[src/rtl/ssram_fwft_ctrl_if.sv]
// Producer/consumer handshake and SSRAM port bundle for the FWFT FIFO controller.
// slave = controller side, master = producer/consumer plus the SSRAM instance.
interface ssram_fwft_ctrl_if #(
   parameter int Depth = 512,
   parameter int Width = 8
);
   localparam int AW = $clog2(Depth);
   localparam int CW = AW + 1;

   logic             push;
   logic [Width-1:0] push_data;
   logic             pop;
   logic [Width-1:0] pop_data;
   logic             pop_valid;
   logic             full;
   logic             empty;
   logic             almost_full;
   logic             almost_empty;
   logic [CW-1:0]    count;
   logic             overflow;
   logic             underflow;
   logic             clr_err;
   logic             mem_wr_en;
   logic [AW-1:0]    mem_wr_addr;
   logic [Width-1:0] mem_wr_data;
   logic             mem_rd_en;
   logic [AW-1:0]    mem_rd_addr;
   logic [Width-1:0] mem_rd_data;

   modport slave (
      input  push, push_data, pop, clr_err, mem_rd_data,
      output pop_data, pop_valid, full, empty, almost_full, almost_empty, count,
             overflow, underflow, mem_wr_en, mem_wr_addr, mem_wr_data,
             mem_rd_en, mem_rd_addr
   );

   modport master (
      output push, push_data, pop, clr_err, mem_rd_data,
      input  pop_data, pop_valid, full, empty, almost_full, almost_empty, count,
             overflow, underflow, mem_wr_en, mem_wr_addr, mem_wr_data,
             mem_rd_en, mem_rd_addr
   );
endinterface

[src/rtl/ssram_fwft_ctrl.sv]
// FWFT FIFO controller for one registered-read SSRAM; the SSRAM read register is
// the output stage, so prefetch keeps it loaded whenever words are waiting.
module ssram_fwft_ctrl #(
   parameter int Depth       = 512,
   parameter int Width       = 8,
   parameter int AlmostFull  = Depth - 4,
   parameter int AlmostEmpty = 4
) (
   input logic               clk,
   input logic               rst_n,
   ssram_fwft_ctrl_if.slave  bus
);
   localparam int AW = $clog2(Depth);
   localparam int CW = AW + 1;

   logic [AW-1:0]    r_wptr;
   logic [AW-1:0]    r_rptr;
   logic [CW-1:0]    r_count;
   logic [CW-1:0]    r_ram_cnt;
   logic             r_pop_valid;
   logic             r_overflow;
   logic             r_underflow;

   logic             w_full;
   logic             w_wr_acc;
   logic             w_pop_acc;
   logic             w_fetch;
   logic             w_ovf_evt;
   logic             w_unf_evt;
   logic [Width-1:0] w_head;

   assign w_full    = (r_count == CW'(Depth));
   assign w_wr_acc  = bus.push & ~w_full;
   assign w_pop_acc = bus.pop & r_pop_valid;
   // Registered ram_cnt only: a word written this cycle cannot be fetched until next cycle.
   assign w_fetch   = (r_ram_cnt != '0) & (~r_pop_valid | w_pop_acc);
   assign w_ovf_evt = bus.push & w_full;
   assign w_unf_evt = bus.pop & ~r_pop_valid;
   assign w_head    = bus.mem_rd_data;

   assign bus.mem_wr_en    = w_wr_acc;
   assign bus.mem_wr_addr  = r_wptr;
   assign bus.mem_wr_data  = bus.push_data;
   assign bus.mem_rd_en    = w_fetch;
   assign bus.mem_rd_addr  = r_rptr;

   assign bus.pop_data     = w_head;
   assign bus.pop_valid    = r_pop_valid;
   assign bus.count        = r_count;
   assign bus.full         = w_full;
   assign bus.empty        = (r_count == '0);
   assign bus.almost_full  = (r_count >= CW'(AlmostFull));
   assign bus.almost_empty = (r_count <= CW'(AlmostEmpty));
   assign bus.overflow     = r_overflow;
   assign bus.underflow    = r_underflow;

   always_ff @(posedge clk or negedge rst_n) begin
      if (!rst_n) begin
         r_wptr      <= '0;
         r_rptr      <= '0;
         r_count     <= '0;
         r_ram_cnt   <= '0;
         r_pop_valid <= 1'b0;
         r_overflow  <= 1'b0;
         r_underflow <= 1'b0;
      end else begin
         if (w_wr_acc) r_wptr <= r_wptr + AW'(1);
         if (w_fetch)  r_rptr <= r_rptr + AW'(1);
         r_pop_valid <= w_fetch | (r_pop_valid & ~w_pop_acc);
         r_ram_cnt   <= r_ram_cnt + CW'(w_wr_acc) - CW'(w_fetch);
         r_count     <= r_count + CW'(w_wr_acc) - CW'(w_pop_acc);
         // A new error in the same cycle as clr_err keeps the flag set.
         if (w_ovf_evt)        r_overflow  <= 1'b1;
         else if (bus.clr_err) r_overflow  <= 1'b0;
         if (w_unf_evt)        r_underflow <= 1'b1;
         else if (bus.clr_err) r_underflow <= 1'b0;
      end
   end
endmodule
[src/flat_wrapper.sv]
// flat-port wrapper written by rule: the top's interface ports become plain ports
module ssram_fwft_ctrl_flat 
#(
   parameter int Depth       = 512,
   parameter int Width       = 8,
   parameter int AlmostFull  = Depth - 4,
   parameter int AlmostEmpty = 4
)
  (clk, rst_n, bus_push, bus_push_data, bus_pop, bus_clr_err, bus_mem_rd_data, bus_pop_data, bus_pop_valid, bus_full, bus_empty, bus_almost_full, bus_almost_empty, bus_count, bus_overflow, bus_underflow, bus_mem_wr_en, bus_mem_wr_addr, bus_mem_wr_data, bus_mem_rd_en, bus_mem_rd_addr);
  ssram_fwft_ctrl_if #(.Depth(Depth), .Width(Width)) bus_i ();
  input logic clk;
  input logic rst_n;
  input wire logic [$bits(bus_i.push)-1:0] bus_push;
  input wire logic [$bits(bus_i.push_data)-1:0] bus_push_data;
  input wire logic [$bits(bus_i.pop)-1:0] bus_pop;
  input wire logic [$bits(bus_i.clr_err)-1:0] bus_clr_err;
  input wire logic [$bits(bus_i.mem_rd_data)-1:0] bus_mem_rd_data;
  output wire logic [$bits(bus_i.pop_data)-1:0] bus_pop_data;
  output wire logic [$bits(bus_i.pop_valid)-1:0] bus_pop_valid;
  output wire logic [$bits(bus_i.full)-1:0] bus_full;
  output wire logic [$bits(bus_i.empty)-1:0] bus_empty;
  output wire logic [$bits(bus_i.almost_full)-1:0] bus_almost_full;
  output wire logic [$bits(bus_i.almost_empty)-1:0] bus_almost_empty;
  output wire logic [$bits(bus_i.count)-1:0] bus_count;
  output wire logic [$bits(bus_i.overflow)-1:0] bus_overflow;
  output wire logic [$bits(bus_i.underflow)-1:0] bus_underflow;
  output wire logic [$bits(bus_i.mem_wr_en)-1:0] bus_mem_wr_en;
  output wire logic [$bits(bus_i.mem_wr_addr)-1:0] bus_mem_wr_addr;
  output wire logic [$bits(bus_i.mem_wr_data)-1:0] bus_mem_wr_data;
  output wire logic [$bits(bus_i.mem_rd_en)-1:0] bus_mem_rd_en;
  output wire logic [$bits(bus_i.mem_rd_addr)-1:0] bus_mem_rd_addr;
  assign bus_i.push = bus_push;
  assign bus_i.push_data = bus_push_data;
  assign bus_i.pop = bus_pop;
  assign bus_i.clr_err = bus_clr_err;
  assign bus_i.mem_rd_data = bus_mem_rd_data;
  assign bus_pop_data = bus_i.pop_data;
  assign bus_pop_valid = bus_i.pop_valid;
  assign bus_full = bus_i.full;
  assign bus_empty = bus_i.empty;
  assign bus_almost_full = bus_i.almost_full;
  assign bus_almost_empty = bus_i.almost_empty;
  assign bus_count = bus_i.count;
  assign bus_overflow = bus_i.overflow;
  assign bus_underflow = bus_i.underflow;
  assign bus_mem_wr_en = bus_i.mem_wr_en;
  assign bus_mem_wr_addr = bus_i.mem_wr_addr;
  assign bus_mem_wr_data = bus_i.mem_wr_data;
  assign bus_mem_rd_en = bus_i.mem_rd_en;
  assign bus_mem_rd_addr = bus_i.mem_rd_addr;
  ssram_fwft_ctrl #(.Depth(Depth), .Width(Width), .AlmostFull(AlmostFull), .AlmostEmpty(AlmostEmpty)) u_core (.clk(clk), .rst_n(rst_n), .bus(bus_i));
endmodule
[config.mk]
export PLATFORM = asap7
export DESIGN_NAME = ssram_fwft_ctrl_flat
export DESIGN_NICKNAME = d
export VERILOG_FILES = /design/src/rtl/ssram_fwft_ctrl_if.sv /design/src/rtl/ssram_fwft_ctrl.sv /design/src/flat_wrapper.sv
export SDC_FILE = /design/constraint.sdc
export NUM_CORES = 1
export LEC_CHECK = 0
export BUFFER_PORTS_ARGS = -buffer_cell BUFx2_ASAP7_75t_R
export CORE_ASPECT_RATIO = 1.5
export CORE_UTILIZATION = 35
export CORNER = BC
export CTS_CLUSTER_DIAMETER = 15
export CTS_CLUSTER_SIZE = 8
export DETAILED_ROUTE_END_ITERATION = 12
export PLACE_DENSITY = 0.66
export SYNTH_ARGS = -nofsm -noshare
export SYNTH_HDL_FRONTEND = slang
export SYNTH_SLANG_ARGS = --single-unit
[constraint.sdc]
# times in ps, capacitances in fF
create_clock -name clk -period 330 [get_ports clk]
set_input_delay 16.5 -clock clk [delete_from_list [all_inputs] [get_ports clk]]
set_output_delay 16.5 -clock clk [all_outputs]
set_load 1 [all_outputs]
==> flow_metrics.py <==
metrics = {
    "setup_path": {
        "r2r_setup_slack_ps": 24,
        "r2r_cells": 10,
        "rr_startpoint": "u_core.bus.count[0]",
        "critPathCaptureType": "flop",
        "crit_fanout": 7,
        "crit_path_start": "u_core.bus.count[0]",
        "regToRegEndpoint": "u_core.r_ram_cnt[8]",
        "cp.required_ps": 360,
        "criticalPathCategory": "flop to flop",
        "worstPathArrival_ps": 337,
        "worst_setup_path_start_kind": "flop",
    },
    "timing": {
        "slew_viol_final": 0,
        "setup_viol_count_final": 0,
        "setup_tns_ps": 0,
        "hold_violations": 0,
        "slew_headroom_pct": 54.2,
        "rsz0062_at_grt": "no",
        "tightestPinTransition_ps": 146,
        "fin_crit_sh_pct": 92.8,
        "finClkSkew_ps": 3.09,
        "setup_ws_ps": 23.6,
        "period_needed_ps": 306,
        "fmax_mhz": 3260,
        "holdWs_ps": 2.37,
    },
    "hold_path": {
        "hold-path-endpoint": "u_core.bus.underflow",
        "whs_path_depth": 4,
        "hold_path_class": "input port to flop",
        "min-delay-start": "bus_clr_err",
    },
    "global_routing": {
        "gr-total-overflow": 0,
        "grt_pass1_vias": 2457,
        "grt_pass1_wl_um": 1130,
        "grt_start_max_net_pins": 42,
        "grtUsageTotal_pct": 5.76,
    },
    "floorplan": {
        "die_width_um": 10.5,
        "design.portCount": 74,
        "die_h_um": 14.8,
        "die_area_sq_um": 155,
        "start_util_pct": 36.3,
        "num_rows": 46,
        "core_area_sq_um": 105,
    },
    "cts": {
        "post_cts.repair.setup_buffers": 0,
        "clock_path_buffers": 2,
        "cts_inserted_buffers": 5,
        "clock_sinks": 41,
        "htreeDepth": 2,
        "cts_root_buf": "BUFx4",
        "cts_tree": "done",
        "insertion_delay_ps": 43,
        "cts-resized-gates": 0,
        "clk_pin_slew_ps": 20,
    },
    "final_layout": {
        "layout-drive-gt1-share_pct": 40.5,
        "multi_input_area_sq_um": 17.9,
        "final_area_sq_um": 45.8,
        "area_growth_pct": 20.6,
        "mostFrequentLayoutCells": "48 x INVx1, 48 x BUFx2, 41 x DFFASRHQNx1, 41 x TIEHIx1, 37 x XNOR2x2",
        "seqCellArea_sq_um": 15.5,
        "antenna_cells": 0,
        "n_fill_cell": 537,
        "layout.nets": 375,
    },
    "placement": {
        "numPortBuffers": 41,
        "placed_cell_area_sq_um": 44.2,
        "dpl.hpwl_um": 544,
        "gp_congestion": 0.537,
        "place_ws_ps": 30.4,
    },
    "power": {
        "finalPower_mw": 1.33,
        "cellPowerDensity_nw_per_um2": 29100,
        "peakVddDrop_v": 0.00498,
        "pwr-share-seq_pct": 31.1,
        "p_int_uw": 842,
        "p_comb_share_pct": 60.1,
        "p_sw_uw": 488,
        "clock_power_share_pct": 8.8,
        "leakage_nw": 24.0,
        "p_sw_share_pct": 36.7,
    },
    "run_status": {
        "status": "complete, no violations",
    },
    "route": {
        "wirelength_um": 690,
        "vias": 2542,
        "wire_per_inst_um": 1.55,
        "viasPerCell": 5.71,
        "drt-initial-drc-count": 23,
        "first_pass_iters": 2,
        "ant_nets": 0,
        "post-route-drc-count": 0,
    },
    "yosys": {
        "ys_seq_area_share_pct": 41.0,
        "syn_avg_cell_area_sq_um": 0.140,
        "ys_ff_latch": 41,
        "ys_warn_count": 1,
        "postSynthCellCount": 271,
        "synth.distinct_cells": 35,
        "syn_area_sq_um": 37.9,
    },
    "job": {
        "drv_cap": 0,
    },
}
power by group through the flow:
stage               registers, mW  logic, mW  clock network (mW)
global placement            0.419      0.798                   0
detailed placement          0.421      0.801                   0
global route                0.422      0.835               0.126
floorplan                   0.423      0.650                   0
finish                      0.414      0.799               0.116
CTS                         0.415      0.805               0.120
kinds of logic after synthesis:
logic type / after synthesis / synth area share (%)
other: 1 / 0.115
buffers and inverters: 76 / 11.7
XOR/XNOR: 42 / 17.9
adder cells (fa/ha/maj): 2 / 1.08
AND/OR/NAND/NOR: 72 / 18.0
flip-flops: 41 / 41.0
AO/OA/AOI/OAI: 37 / 10.3
through the flow:
stage / utilization, % / std cells
after floorplan: - / 311
after global placement: 42.3 / 430
after detailed placement: 42.3 / 430
after CTS: 43.7 / 445
after global routing: 43.7 / 445
final: 43.7 / 445
how the worst max path moves through the flow:
stage | endpoint | slack, ps
after floorplan | u_core.r_ram_cnt[8] | 29
after global placement | u_core.r_ram_cnt[8] | 34
after detailed placement | u_core.r_ram_cnt[8] | 30
after CTS | u_core.r_ram_cnt[8] | 26
after global routing | u_core.r_ram_cnt[8] | 15
final | u_core.r_ram_cnt[8] | 24
cell usage after synthesis:
cell type	instances	area share (%)
OR3x1	10	2.3
AND3x2	2	0.54
AO22x1	2	0.69
BUFx3	1	0.23
OR3x2	4	1.1
BUFx6f	4	1.5
AOI22x1	1	0.38
OR5x1	3	0.92
BUFx2	22	4.2
DFFASRHQNx1	41	41
XOR2x2	2	0.85
NOR2x1	8	1.8
AND4x1	3	0.81
OA21x2	6	1.6
INVx2	1	0.15
OR2x4	1	0.31
INVx1	48	5.5
OAI21x1	7	2.2
TIEHIx1	1	0.12
AND2x2	11	2.5
OA211x2	2	0.61
NAND2x1	6	1.4
XNOR2x1	3	1.4
AOI21x1	2	0.61
AND3x1	9	2.1
OR4x2	1	0.31
OA22x2	1	0.38
OR4x1	3	0.81
OR2x2	4	0.92
AND5x1	5	1.5
AND4x2	2	0.61
AO32x1	2	0.61
XNOR2x2	37	16
AO21x1	14	3.2
FAx1	2	1.1
sequential cells by signal (all words and copies together), names as in the netlist:
name	cells
u_core.bus.pop_valid	1
u_core.bus.mem_rd_addr	9
u_core.bus.count	10
u_core.bus.mem_wr_addr	9
u_core.bus.underflow	1
u_core.r_ram_cnt	10
u_core.bus.overflow	1
cell type report:
cell class,count,area share [%]
Multi-Input combinational cell,153,39.2
Sequential cell,41,34.0
Timing Repair Buffer,61,10.1
Tap cell,92,5.86
Inverter,49,4.72
Tie cell,41,3.92
Clock buffer,5,1.12
Clock inverter,3,1.12
per-layer routing:
metal  GRT usage [%]  vias to the layer above  wire length, um
M1                 -                      962                -
M2              11.2                     1397              230
M3              12.2                      137              363
M4              2.46                       44               71
M5              2.17                        2               23
M6            0.0420                        0                0
M7                 0                        -                0
what timing repair did:
action	4_1_cts	5_1_grt
hold endpoints to repair	13	0
setup endpoints to repair	0	0
hold buffers	7	0
worst max-delay path, cell delays in order (launching register included):
cell and delay [ps]:
DFFASRHQNx1 55, AND3x2 29, AND4x2 36, OAI21x1 25, NAND2x1 21, AND2x2 20
FAx1 26, AND3x1 23, OA21x2 17, AO21x1 16, XNOR2x2 21
No activity file was read; power rests on OpenSTA's default activity.
